### config.mk
export PLATFORM = ihp-sg13g2
export DESIGN_NAME = random_walk_filter
export DESIGN_NICKNAME = d
export VERILOG_FILES = /design/src/rtl/loop_filter_pkg.sv /design/src/rtl/lock_detector.sv /design/src/rtl/random_walk_filter.sv
export SDC_FILE = /design/constraint.sdc
export NUM_CORES = 1
export LEC_CHECK = 0
export ABC_AREA = 1
export BUFFER_PORTS_ARGS = -buffer_cell sg13g2_buf_2
export CAP_MARGIN = 25
export CORE_MARGIN = 22
export CORE_UTILIZATION = 48
export DETAILED_ROUTE_END_ITERATION = 12
export PLACE_DENSITY = 0.7
export SYNTH_ARGS = -nofsm -noshare
export SYNTH_HDL_FRONTEND = slang
export SYNTH_SLANG_ARGS = --single-unit
### constraint.sdc
create_clock -name clk_i -period 2 [get_ports clk_i]
set_input_delay 0.1 -clock clk_i [delete_from_list [all_inputs] [get_ports clk_i]]
set_output_delay 0.1 -clock clk_i [all_outputs]
set_load 0.01 [all_outputs]
### src/rtl/loop_filter_pkg.sv
// Shared types and helpers for the random-walk loop filter.
package loop_filter_pkg;

    typedef enum logic [1:0] {
        STEP_NONE,
        STEP_UP,
        STEP_DOWN
    } step_t;

    // Lead/lag decode: simultaneous pulses cancel out.
    function automatic step_t decode_step(input logic inc, input logic dec);
        if (inc && !dec) begin
            return STEP_UP;
        end else if (dec && !inc) begin
            return STEP_DOWN;
        end
        return STEP_NONE;
    endfunction

    // Reload clamp: the start value is only usable when it lies strictly
    // inside the walk window (-keff, +keff); otherwise the walk restarts at 0.
    function automatic logic reload_clamp_ok(input int value, input int keff);
        int mag;
        mag = (value < 0) ? -value : value;
        return (mag < keff);
    endfunction

endpackage

### src/rtl/lock_detector.sv
// Counts quiet phase events (no carry/borrow) and flags lock once
// LOCK_WINDOW of them have passed in a row.
module lock_detector
    import loop_filter_pkg::*;
#(
    parameter int LOCK_WINDOW = 16
) (
    input  logic clk_i,
    input  logic reset_i,
    input  logic evt,
    input  logic trigger,
    input  logic clear,
    input  logic enable,
    output logic locked
);

    localparam int QW = $clog2(LOCK_WINDOW + 1);
    localparam logic [QW-1:0] WINDOW = QW'(LOCK_WINDOW);

    logic [QW-1:0] quiet;
    logic [QW-1:0] quiet_next;

    // Next quiet count: a trigger restarts the window, events saturate at WINDOW.
    always_comb begin
        quiet_next = quiet;
        if (trigger) begin
            quiet_next = '0;
        end else if (evt && (quiet < WINDOW)) begin
            quiet_next = quiet + QW'(1);
        end
    end

    // Quiet counter and registered lock flag; clear wins over enable.
    always_ff @(posedge clk_i or negedge reset_i) begin
        if (!reset_i) begin
            quiet  <= '0;
            locked <= 1'b0;
        end else if (clear) begin
            quiet  <= '0;
            locked <= 1'b0;
        end else if (enable) begin
            quiet  <= quiet_next;
            locked <= (quiet_next == WINDOW);
        end
    end

endmodule

### src/rtl/random_walk_filter.sv
// Random-walk (K-counter) loop filter: integrates lead/lag pulses and emits
// one-cycle carry/borrow pulses when the walk reaches +/-K, then reloads.
module random_walk_filter
    import loop_filter_pkg::*;
#(
    parameter int WIDTH       = 5,
    parameter int LOCK_WINDOW = 16
) (
    input  logic                    clk_i,
    input  logic                    reset_i,
    input  logic                    clear_i,
    input  logic                    enable_i,
    input  logic                    increment_i,
    input  logic                    decrement_i,
    input  logic        [WIDTH-2:0] threshold_i,
    input  logic signed [WIDTH-1:0] initialValue_i,
    output logic                    triggeredMax_o,
    output logic                    triggeredMin_o,
    output logic signed [WIDTH-1:0] counter_o,
    output logic                    locked_o
);

    step_t                  step;
    logic        [WIDTH-2:0] keff;
    logic signed [WIDTH:0]   keff_s;
    logic signed [WIDTH:0]   step_s;
    logic signed [WIDTH:0]   next_s;
    logic signed [WIDTH-1:0] reload;
    logic                    hit_max;
    logic                    hit_min;
    logic                    active;
    logic                    trigger;
    logic                    evt;

    // Decode the step, effective K and reload value, and compare one bit wider
    // than the counter so the walk can never wrap.
    always_comb begin
        step    = decode_step(increment_i, decrement_i);
        keff    = (threshold_i == '0) ? (WIDTH-1)'(1) : threshold_i;
        keff_s  = $signed({2'b00, keff});
        unique case (step)
            STEP_UP:   step_s = (WIDTH+1)'(1);
            STEP_DOWN: step_s = -(WIDTH+1)'(1);
            default:   step_s = '0;
        endcase
        next_s  = {counter_o[WIDTH-1], counter_o} + step_s;
        reload  = reload_clamp_ok(int'(initialValue_i), int'(keff)) ? initialValue_i : '0;
        hit_max = (next_s >= keff_s);
        hit_min = (next_s <= -keff_s);
        active  = enable_i && !clear_i;
        trigger = active && (hit_max || hit_min);
        evt     = active && (step != STEP_NONE);
    end

    // Walk counter and carry/borrow pulse registers.
    always_ff @(posedge clk_i or negedge reset_i) begin
        if (!reset_i) begin
            counter_o      <= '0;
            triggeredMax_o <= 1'b0;
            triggeredMin_o <= 1'b0;
        end else if (clear_i) begin
            counter_o      <= reload;
            triggeredMax_o <= 1'b0;
            triggeredMin_o <= 1'b0;
        end else if (enable_i) begin
            if (hit_max) begin
                counter_o      <= reload;
                triggeredMax_o <= 1'b1;
                triggeredMin_o <= 1'b0;
            end else if (hit_min) begin
                counter_o      <= reload;
                triggeredMax_o <= 1'b0;
                triggeredMin_o <= 1'b1;
            end else begin
                counter_o      <= next_s[WIDTH-1:0];
                triggeredMax_o <= 1'b0;
                triggeredMin_o <= 1'b0;
            end
        end else begin
            triggeredMax_o <= 1'b0;
            triggeredMin_o <= 1'b0;
        end
    end

    lock_detector #(
        .LOCK_WINDOW(LOCK_WINDOW)
    ) u_lock (
        .clk_i  (clk_i),
        .reset_i(reset_i),
        .evt    (evt),
        .trigger(trigger),
        .clear  (clear_i),
        .enable (enable_i),
        .locked (locked_o)
    );

endmodule

# ---- Yosys cells after proc, flatten, opt, wreduce, memory -nomap -nowiden
# Cells that the tools add are included.
dict set report op_classes {
  n_addsub 4
  n_lt_le_gt_ge 5
  n_eq_ne 3
  n_mux 26
  reduce_logical 13
}
# op n
set ops {}
lappend ops {{$mux 5} 9}
lappend ops {{$lt 32x5->1} 1}
lappend ops {{$mux 32} 1}
lappend ops {{$neg 5->32} 1}
lappend ops {{$pmux 6 s2} 1}
lappend ops {{$mux 1} 11}
lappend ops {{$add 6x6->6} 1}
lappend ops {{$ge 6x5->1} 1}
lappend ops {{$le 6x6->1} 1}
lappend ops {{$logic_and 1x1->1} 6}
lappend ops {{$mux 2} 3}
lappend ops {{$neg 4->6} 1}
lappend ops {{$add 5x1->5 const B} 1}
lappend ops {{$eq 5x5->1 const B} 1}
lappend ops {{$lt 5x1->1 const B} 1}
lappend ops {{$lt 5x5->1 const B} 1}
lappend ops {{$logic_not 4->1} 1}
lappend ops {{$mux 4} 1}
lappend ops {{$reduce_bool 2->1} 2}
lappend ops {{$logic_not 1->1} 3}
lappend ops {{$eq 2x1->1 const B} 1}
lappend ops {{$eq 2x2->1 const B} 1}
lappend ops {{$logic_or 1x1->1} 1}
dict set report totals {
  reg_bits 13
  inputBits 15
  wordCells 56
}

# ---- Longest topological paths before layout
# Gate-level depths: netlist of run 1.
dict set report logic_depth {
  ltp_word 15
  mapped_depth 18
  mapped_depth_nobuf 18
}

# ---- Hierarchy
# From an unflattened synthesis of run 1, not the netlist that was laid out.
dict set report hier_totals {
  cells_unflattened 195
  area_unflattened_um2 2189.9
}
# module n_inst cells_each area_per_inst_um2 seq_area_each_um2
set by_module_without_submodules {}
lappend by_module_without_submodules {random_walk_filter 1 152 1578.5 342.9}
lappend by_module_without_submodules {lock_detector 1 43 611.5 293.9}

# ---- Least setup slack after synthesis of run 1
# Ideal clock, no wire load.
dict set report synth_path {
  kind {reg2reg}
  startpoint {register counter_o[1]}
  endpoint {register counter_o[0]}
  setup_ps 119
  arrival_time_ps 1272
  t_required_ps 1881
  slack_ps 608
  path_stages_with_launch 15
  synth_period_minus_slack_ps 1392
  cell_sequence {dfrbpq_1 -> xnor2_1 -> nand2_2 -> nand3_1 -> nand3_1 -> nand2_2 -> nand2_2 -> nor2_2 -> nand2_2 -> a21oi_2 -> nand2_2 -> nand2_1 -> nand2_1 -> nand2_1 -> nand2_1}
}
dict set report synth_via {
  elab_chain_len 6
}
# element line_no
set synth_lines {}
lappend synth_lines {{start: declaration} random_walk_filter.sv:19} ;# output logic signed [WIDTH-1:0] counter_o,
lappend synth_lines {{start signal: assignment} random_walk_filter.sv:62} ;# counter_o <= reload;
lappend synth_lines {{start signal: assignment} random_walk_filter.sv:67} ;# counter_o <= reload;
lappend synth_lines {{start signal: assignment} random_walk_filter.sv:71} ;# counter_o <= reload;
lappend synth_lines {{$add 6x6->6 (*)} random_walk_filter.sv:46} ;# next_s = {counter_o[WIDTH-1], counter_o} + step_s;
lappend synth_lines {{$le 6x6->1} random_walk_filter.sv:49} ;# hit_min = (next_s <= -keff_s);
lappend synth_lines {{$mux 5} random_walk_filter.sv:70} ;# end else if (hit_min) begin
lappend synth_lines {{$mux 5 (*)} random_walk_filter.sv:66} ;# if (hit_max) begin
lappend synth_lines {{$mux 5 (*)} random_walk_filter.sv:65} ;# end else if (enable_i) begin
lappend synth_lines {{$mux 5 (*)} random_walk_filter.sv:61} ;# end else if (clear_i) begin
# Mark *: on every way between the ends. The rest lies on a longest branch, timed or not. The select of a mux whose other input is x is not followed.
# A chain may end at the register's enable or synchronous reset.

# ---- Worst setup path after layout of run 1
dict set report layout_path {
  startpoint {register counter_o[0]}
  endpoint {register counter_o[2]}
}
# The elaborated chain is that of the path after synthesis.

==> flow_metrics.tcl, run 1 <==
set metrics [dict create \
    syn_area_per_cell_um2 11.4 \
    gp_congestion 0.497 \
    drt-total-wl_um 3980 \
    rsz0062_at_grt "false" \
    post-dp-hpwl_um 3410 \
    fp.coreArea_um2 4230 \
    vias 1167 \
    grtUsageTotal_pct 4.89 \
    syn_to_final_growth_pct 11.4 \
    remaining_drc_errors 0 \
    power_density_nw_per_um2 429 \
    crit_path_top_delay_cell "dfrbpq_1" \
    timing.final.ws_setup_ps 383 \
    clk_pin_slew_ps 70 \
    min_period_ps 1620 \
    timing_hold_violations_final 0 \
    synth-compound-area-share_pct 8.35 \
    fin_worst_skew_ps 4.70 \
    cts_hold_buf 0 \
    ys_seq_elements 13 \
    outcome "finished clean" \
    io_buffer_count 22 \
    yosys_warnings 1 \
    min_path_type "input pin to flop" \
    ys.flop_type "dfrbpq_1" \
    period_share_pct 80.9 \
    fmax_ghz 0.618 \
    cp_common_cell "nand2_2" \
    arrival_ps 1680 \
    nets 228 \
    grt_pass1_wl_um 6760 \
    synth_cell_type_count 20 \
    firstDrtPassIters 4 \
    synth_xor_area_share_pct 8.26 \
    viasPerCell 5.50 \
    grt.overflow.total 0 \
    antenna_found_initial 0 \
    synth_nets 200 \
    syn-cell-area_um2 2110 \
    cap_violations 0 \
    slew_headroom_pct 91.3 \
    grt_max_degree 9 \
    cp.required_ps 2060 \
    cts_buffer_depth 2 \
    htreeDepth 1 \
    dp.cells 208 \
    nWellTaps 0 \
    start_util_pct 49.9 \
    tightest_slew_ps 219 \
    drt-wirelength-per-cell_um 18.8 \
    timing.hold.ws_ps 82.0 \
    synth_seq_area_share_pct 30.2 \
    p_total_mw 1.01 \
    nFillCells 264 \
    cts_tree "built" \
    ant_nets 0 \
    cts_resized 0 \
    cts_buffers 3 \
    leakage_nw 123 \
    cp_cell_sequence "inv_1 > nor2_2 > nand2_2 > nand3_1 > nand3_1 > nand2_2 > nand2_2 > nor2_2 > nand2_2 > a21oi_2 > nand2_2 > nand2_1 > nand3_1 > nand2_1" \
    first_global_vias 1186 \
    cts_root_buffer "buf_2" \
    slew_violations 0 \
    synth.mux.area_fraction_pct 0 \
    cp-start-kind "flop" \
    dr.first_iter.drc_count 70 \
    die_area_um2 12200 \
    setup_violations 0 \
    cts_setup_buffers 0 \
    clk-insertion-delay-late_ps 180 \
    synth_comb_area_leader "simple AND/OR/NAND/NOR gates" \
    place_ws_ps 341 \
    die_width_um 110 \
    ios 23 \
    max_stage_delay_ps 250 \
    fin_cells 212 \
    std_cell_rows 17 \
    synth-simple-area-share_pct 46.1 \
    drv_fanout 0 \
    syn-instance-count 185 \
    setup.worst_path.class "flop to flop" \
    critPathCaptureType "flop" \
    die_h_um 110 \
    tns_ps 0 \
    irDropWorstVdd_v 0.00418 \
    diodes 0 \
    clock-sinks 13 \
    layout-drive-gt1-share_pct 20.8 \
    crit_fanout 7 \
]
## registers in the layout (all words and copies together), names as in the netlist
register,cells
triggeredMax_o,1
u_lock.locked,1
u_lock.quiet,5
triggeredMin_o,1
counter_o,5
## synth_stat cells, types with 5 or more instances
| cell type | n | area [um2] |
|---|---|---|
| nor2_1 | 6 | 43.5 |
| nand3_1 | 19 | 172 |
| inv_1 | 24 | 131 |
| nand2_2 | 12 | 131 |
| nor2b_1 | 9 | 81.6 |
| xnor2_1 | 9 | 131 |
| nand2b_1 | 6 | 54.4 |
| o21ai_1 | 5 | 45.4 |
| nand2_1 | 56 | 406 |
| a21oi_1 | 10 | 90.7 |
| dfrbpq_1 | 13 | 637 |
## cell type report
class	instances	area, um2	area share, %
multi-input combinational	146	1320	56.3
sequential	13	637	27.1
timing repair buffer	23	207	8.81
inverter	26	149	6.34
clock buffer	3	27.2	1.16
clock inverter	1	5.44	0.232
## logic make-up after synthesis
logic type	Yosys count
compound gates	18
xor+xnor	12
buf+inv	26
flops	13
simple gates	116
## worst paths after layout
check	startpoint	to	slack, ps	cells after the start
setup / recovery	counter_o[0]	counter_o[2]	380	14
hold / removal	clear_i	u_lock.quiet[3]	80	2
setup reg to reg	counter_o[0]	counter_o[2]	380	14
hold reg to reg	u_lock.locked	u_lock.locked	310	2
max in group asynchronous	reset_i	u_lock.quiet[2]	1590	2
min in group asynchronous	reset_i	triggeredMin_o	150	1
## per-layer routing
| metal | vias up | wire [um] | track usage [%] |
|---|---|---|---|
| Metal1 | 642 | - | - |
| Metal5 | - | 0 | 0 |
| Metal4 | 0 | 82 | 0 |
| Metal3 | 21 | 1710 | 7.32 |
| Metal2 | 504 | 2190 | 13.0 |
## cell usage in the layout (no fill, tap or decap)
cell type	netlist	final
nor2_1	6	6
nand3b_1	1	1
a21oi_1	10	10
xor2_1	3	3
buf_2	0	25
inv_2	1	1
nand2b_1	6	6
inv_1	24	25
nor2_2	3	3
o21ai_1	5	5
xnor2_1	9	9
a21oi_2	2	2
inv_4	1	1
nand4_1	1	1
dfrbpq_1	13	13
nand3_1	19	19
nand2_1	56	56
nand2_2	12	12
nor2b_1	9	9
nor3_1	3	3
buf_1	0	1
a22oi_1	1	1
## report_power, final
group	total (mW)	switching, mW	internal, mW
clock	0.0829	0.0512	0.0316
sequential	0.462	0.0370	0.425
combinational	0.462	0.285	0.177
total	1.01	0.374	0.634
## critical path: cells and delay by family (launching register included)
family / cells / cell delay [ps]
AND/OR/NAND/NOR: 12 / 1040
flip-flops: 1 / 250
AO/OA/AOI/OAI: 1 / 140
buffers and inverters: 1 / 70
## metrics by stage
| step | utilization (%) | cell area, um2 |
|---|---|---|
| after floorplan | - | 2110 |
| after global placement | 54.8 | 2320 |
| final | 55.6 | 2350 |
| after CTS | 55.6 | 2350 |
| after detailed placement | 54.8 | 2320 |
| after global routing | 55.6 | 2350 |
No activity file was read; power rests on OpenSTA's default activity.
==> inputs of run 2 (changes only) <==
==> constraint.sdc (replaced) <==
create_clock -name clk_i -period 1.7 [get_ports clk_i]
set_input_delay 0.085 -clock clk_i [delete_from_list [all_inputs] [get_ports clk_i]]
set_output_delay 0.085 -clock clk_i [all_outputs]
set_load 0.01 [all_outputs]
==> run 2 against run 1 <==
Net effect:
- worst hold slack lost 13 ps
- largest power group is now combinational cells
- critical endpoint is now counter_o[4]
- clock-buffer cell count unchanged
- clock power increased by 17%
- first-iteration DRC count shrank 1.4%
- non-clock buffer count is 4 higher
==> flow_metrics.tcl, run 2 (synthesized netlist as in run 1, its figures left out) <==
set metrics [dict create \
    die_h_um 110 \
    start_util_pct 49.9 \
    p_total_mw 1.20 \
    nWellTaps 0 \
    grt.overflow.total 0 \
    crit_fanout 4 \
    die_area_um2 12200 \
    reg.largest.list "counter_o (5), u_lock.quiet (5)" \
    irDropWorstVdd_v 0.00495 \
    gp_congestion 0.497 \
    remaining_drc_errors 0 \
    slew_violations 0 \
    path_buf_inv 1 \
    cp_cell_sequence "xnor2_1 > nand2_2 > nand3_1 > nand2_1 > nand2b_1 > nand2_2 > nor2_1 > nor2_2 > nand2_2 > a21oi_2 > buf_1 > nand3_1 > nand3_1 > nand2_1" \
    nets 232 \
    cts_tree "built" \
    cts_buffer_depth 2 \
    syn_to_final_growth_pct 13.3 \
    diodes 0 \
    r2r_slack_ps 220 \
    ios 23 \
    min_period_ps 1480 \
    setup.worst_path.class "flop to flop" \
    final_common_cell "nand2_1" \
    viasPerCell 5.52 \
    clock-sinks 13 \
    drt-wirelength-per-cell_um 18.6 \
    timing_hold_violations_final 0 \
    critical_path.top_delay_family "simple AND/OR/NAND/NOR gates" \
    utilization_pct 56.5 \
    critPathCaptureType "flop" \
    grtUsageTotal_pct 4.89 \
    cp-start-kind "flop" \
    layout-drive-gt1-share_pct 21.8 \
    dp.cells 208 \
    final_cell_mix "56 x nand2_1, 25 x inv_1, 25 x buf_2" \
    fmax_ghz 0.674 \
    setup_violations 0 \
    outcome "finished clean" \
    min_path_type "input pin to flop" \
    seq_area_um2 640 \
    cts_buffers 3 \
    tns_ps 0 \
    fp.coreArea_um2 4230 \
    drv_fanout 0 \
    std_cell_rows 17 \
    vias 1193 \
    dr.first_iter.drc_count 69 \
    die_width_um 110 \
    ant_nets 0 \
    cts_root_buffer "buf_2" \
    first_global_vias 1186 \
    nFillCells 263 \
    max_stage_delay_ps 220 \
    grt_pass1_wl_um 6760 \
    cap_violations 0 \
    fin_worst_skew_ps 4.60 \
    firstDrtPassIters 4 \
    clk_pin_slew_ps 70 \
    power_density_nw_per_um2 504 \
    leakage_nw 121 \
    clk-insertion-delay-late_ps 180 \
    antenna_found_initial 0 \
    io_buffer_count 22 \
    arrival_ps 1550 \
    period_share_pct 87.3 \
    post-dp-hpwl_um 3410 \
    rsz0062_at_grt "false" \
    drt-total-wl_um 4010 \
    crit_path_top_delay_cell "dfrbpq_2" \
    grt_max_degree 9 \
    multi_input_area_um2 1320 \
    slew_headroom_pct 92.2 \
    cp.required_ps 1770 \
    htreeDepth 1 \
    fin_cells 216 \
    timing.hold.ws_ps 68.5 \
    tightest_slew_ps 196 \
]
[run 2: cell count changes in the layout (fill, tap and decap cells not counted)]
cell / delta
buf_1: +3
dfrbpq_2: +2
buf_4: +1
dfrbpq_1: -2
[run 2: report_power, final]
group,switching [mW],internal [mW],total (mW)
registers,0.0432,0.504,0.547
clock network,0.0600,0.0372,0.0973
logic,0.341,0.218,0.559
[run 2: path summary, 6_finish.rpt]
kind                               start  depth (start not counted)              end
max in group asynchronous        reset_i                          2  u_lock.quiet[2]
min                              clear_i                          2  u_lock.quiet[3]
max                         counter_o[1]                         14     counter_o[4]
max reg2reg                 counter_o[1]                         14     counter_o[4]
min in group asynchronous        reset_i                          1   triggeredMin_o
min reg2reg                u_lock.locked                          2    u_lock.locked
[run 2: layer usage]
metal	global-route usage, %	vias to the layer above	wire [um]
Metal5	0	-	0
Metal4	0	0	120
Metal3	7.32	29	1710
Metal2	13.0	514	2180
Metal1	-	650	-
[run 2: layout make-up]
cell class              instances  share of cell area (%)
clock inverters                 1                   0.228
clock buffers                   3                    1.14
repair buffers                 27                    10.2
multi-input cells             146                    55.4
inverters                      26                    6.23
flip-flops and latches         13                    26.8
[run 2: what timing repair did]
action / in CTS / in global routing
hold buffers: 0 / 0
gates resized for setup: 0 / 2
setup buffers: 0 / 4
hold endpoints to repair: 0 / 0
setup endpoints to repair: 0 / 6
[run 2: through the flow]
stage	setup WS, ps	area, um2
after floorplan	308	2110
after global placement	99.5	2320
after detailed placement	55.5	2320
after CTS	64.6	2350
after global routing	21.0	2390
final	217	2390
==> inputs of run 3 (changes only) <==
--- a/config.mk
+++ b/config.mk
@@ -8,10 +8,12 @@
 export ABC_AREA = 1
 export BUFFER_PORTS_ARGS = -buffer_cell sg13g2_buf_2
 export CAP_MARGIN = 25
+export CELL_PAD_IN_SITES_DETAIL_PLACEMENT = 0
+export CELL_PAD_IN_SITES_GLOBAL_PLACEMENT = 1
 export CORE_MARGIN = 22
-export CORE_UTILIZATION = 48
+export CORE_UTILIZATION = 42
 export DETAILED_ROUTE_END_ITERATION = 12
-export PLACE_DENSITY = 0.7
+export PLACE_DENSITY_LB_ADDON = 0.1
 export SYNTH_ARGS = -nofsm -noshare
 export SYNTH_HDL_FRONTEND = slang
 export SYNTH_SLANG_ARGS = --single-unit
==> run 3 against run 2 <==
Net effect:
- sequential share of layout area shrank 0.45 points
- cell area is 1.1% higher
- maximum frequency rose by 0.81%
- clock skew rose by 0.91 ps
- global-route usage shrank 0.18 points
- via count is 0.17% higher
- sequential cell count did not move
- worst hold slack improved by 9.3 ps
- clock-buffer cell count unchanged
- worst setup slack improved by 12 ps
- critical path depth fell by 1
==> flow_metrics.tcl, run 3 (synthesized netlist as in run 1, its figures left out) <==
set metrics [dict create \
    outcome "finished clean" \
    drt-total-wl_um 4110 \
    seq_area_um2 637 \
    routed.top_layer "Metal4" \
    period_share_pct 86.6 \
    timing.final.ws_setup_ps 229 \
    cts_buffer_depth 2 \
    ant_nets 0 \
    cts_buffers 3 \
    cap_violations 0 \
    final_cell_mix "56 x nand2_1, 25 x inv_1, 22 x buf_2" \
    wl_metal3_um 1920 \
    cp-start-kind "flop" \
    die_width_um 115 \
    nFillCells 327 \
    dr.first_iter.drc_count 63 \
    rsz0062_at_grt "false" \
    clock-sinks 13 \
    cts_hold_buf 0 \
    setup.worst_path.class "flop to flop" \
    min_period_ps 1470 \
    power_density_nw_per_um2 515 \
    htreeDepth 1 \
    multi_input_area_um2 1320 \
    syn_to_final_growth_pct 14.5 \
    std_cell_rows 18 \
    diodes 0 \
    cts_resized 0 \
    min_path_type "input pin to flop" \
    grtUsageTotal_pct 4.71 \
    slew_headroom_pct 92.3 \
    cp.required_ps 1750 \
    ios 23 \
    fin_cells 219 \
    max_stage_delay_ps 210 \
    wl_metal2_um 2080 \
    crit_fanout 6 \
    reg.largest.list "counter_o (5), u_lock.quiet (5)" \
    irDropWorstVdd_v 0.00716 \
    wl_metal4_um 96 \
    crit_path_top_delay_cell "dfrbpq_1" \
    critical_path.top_delay_family "simple AND/OR/NAND/NOR gates" \
    vias 1195 \
    path_buf_inv 0 \
    antenna_found_initial 0 \
    die_h_um 115 \
    firstDrtPassIters 4 \
    fmax_ghz 0.680 \
    grt_pass1_wl_um 6970 \
    drt-wirelength-per-cell_um 18.7 \
    start_util_pct 43.9 \
    slew_violations 0 \
    post-dp-hpwl_um 3530 \
    layout-drive-gt1-share_pct 20.1 \
    cp_common_cell "nand2_2" \
    clk-insertion-delay-late_ps 170 \
    fp.coreArea_um2 4800 \
    setup_violations 0 \
    io_buffer_count 22 \
    die_area_um2 13200 \
    dp.cells 210 \
    nWellTaps 0 \
    leakage_nw 154 \
    grt_max_degree 9 \
    place_ws_ps 88.7 \
    nets 235 \
    cts_tree "built" \
    gp_congestion 0.495 \
    arrival_ps 1520 \
    critPathCaptureType "flop" \
    first_global_vias 1193 \
    timing_hold_violations_final 0 \
    viasPerCell 5.46 \
    tightest_slew_ps 194 \
    drv_fanout 0 \
    fin_worst_skew_ps 5.52 \
    clk_pin_slew_ps 50 \
    cp_cell_sequence "xnor2_1 > nand2_2 > nand3_1 > nand3_1 > nand2_2 > nand2_2 > nor2_2 > nand2_2 > a21oi_2 > nand2_2 > nand2_1 > nand3_1 > nand2_1" \
    final_common_cell "nand2_1" \
    remaining_drc_errors 0 \
    cts_root_buffer "buf_4" \
    grt.overflow.total 0 \
    tns_ps 0 \
]
## run 3: power by group
part           internal, mW  switching [mW]
Clock                0.0667          0.0594
Combinational         0.226           0.351
Sequential            0.503          0.0384
Total                 0.796           0.448
## run 3: through the flow
stage	cell area (um2)	hold slack [ps]	utilization, %	power, mW
2_1_floorplan	2110	144	-	0.935
3_3_place_gp	2330	269	48.5	1.11
3_5_place_dp	2330	260	48.5	1.11
4_1_cts	2380	77.8	49.5	1.24
5_1_grt	2410	84.9	50.3	1.35
6_report	2410	77.8	50.3	1.24
## run 3: worst paths after layout
kind,startpoint,endpoint,slack (ps),cells past startpoint
max reg2reg,counter_o[1],counter_o[1],230,13
max in group asynchronous,reset_i,u_lock.quiet[2],1300,2
min in group asynchronous,reset_i,triggeredMax_o,140,1
max,counter_o[1],counter_o[1],230,13
min reg2reg,u_lock.quiet[4],u_lock.quiet[4],310,2
min,clear_i,u_lock.quiet[3],80,2
## run 3: area by class of cell
type                       instances  area share (%)
timing repair buffer              30            10.7
clock inverter                     1           0.225
sequential                        13            26.4
clock buffer                       3            1.80
inverter                          26            6.16
multi-input combinational        146            54.8
## run 3: layer usage
layer	vias to the layer above	global-route usage, %
Metal1	654	-
Metal2	518	12.0
Metal3	23	7.44
Metal4	0	0
Metal5	-	0
## run 3: timing repair
| action | 4_1_cts | 5_1_grt |
|---|---|---|
| setup buffers | 0 | 5 |
| hold endpoints to repair | 0 | 0 |
| endpoints found under the setup margin | 0 | 6 |
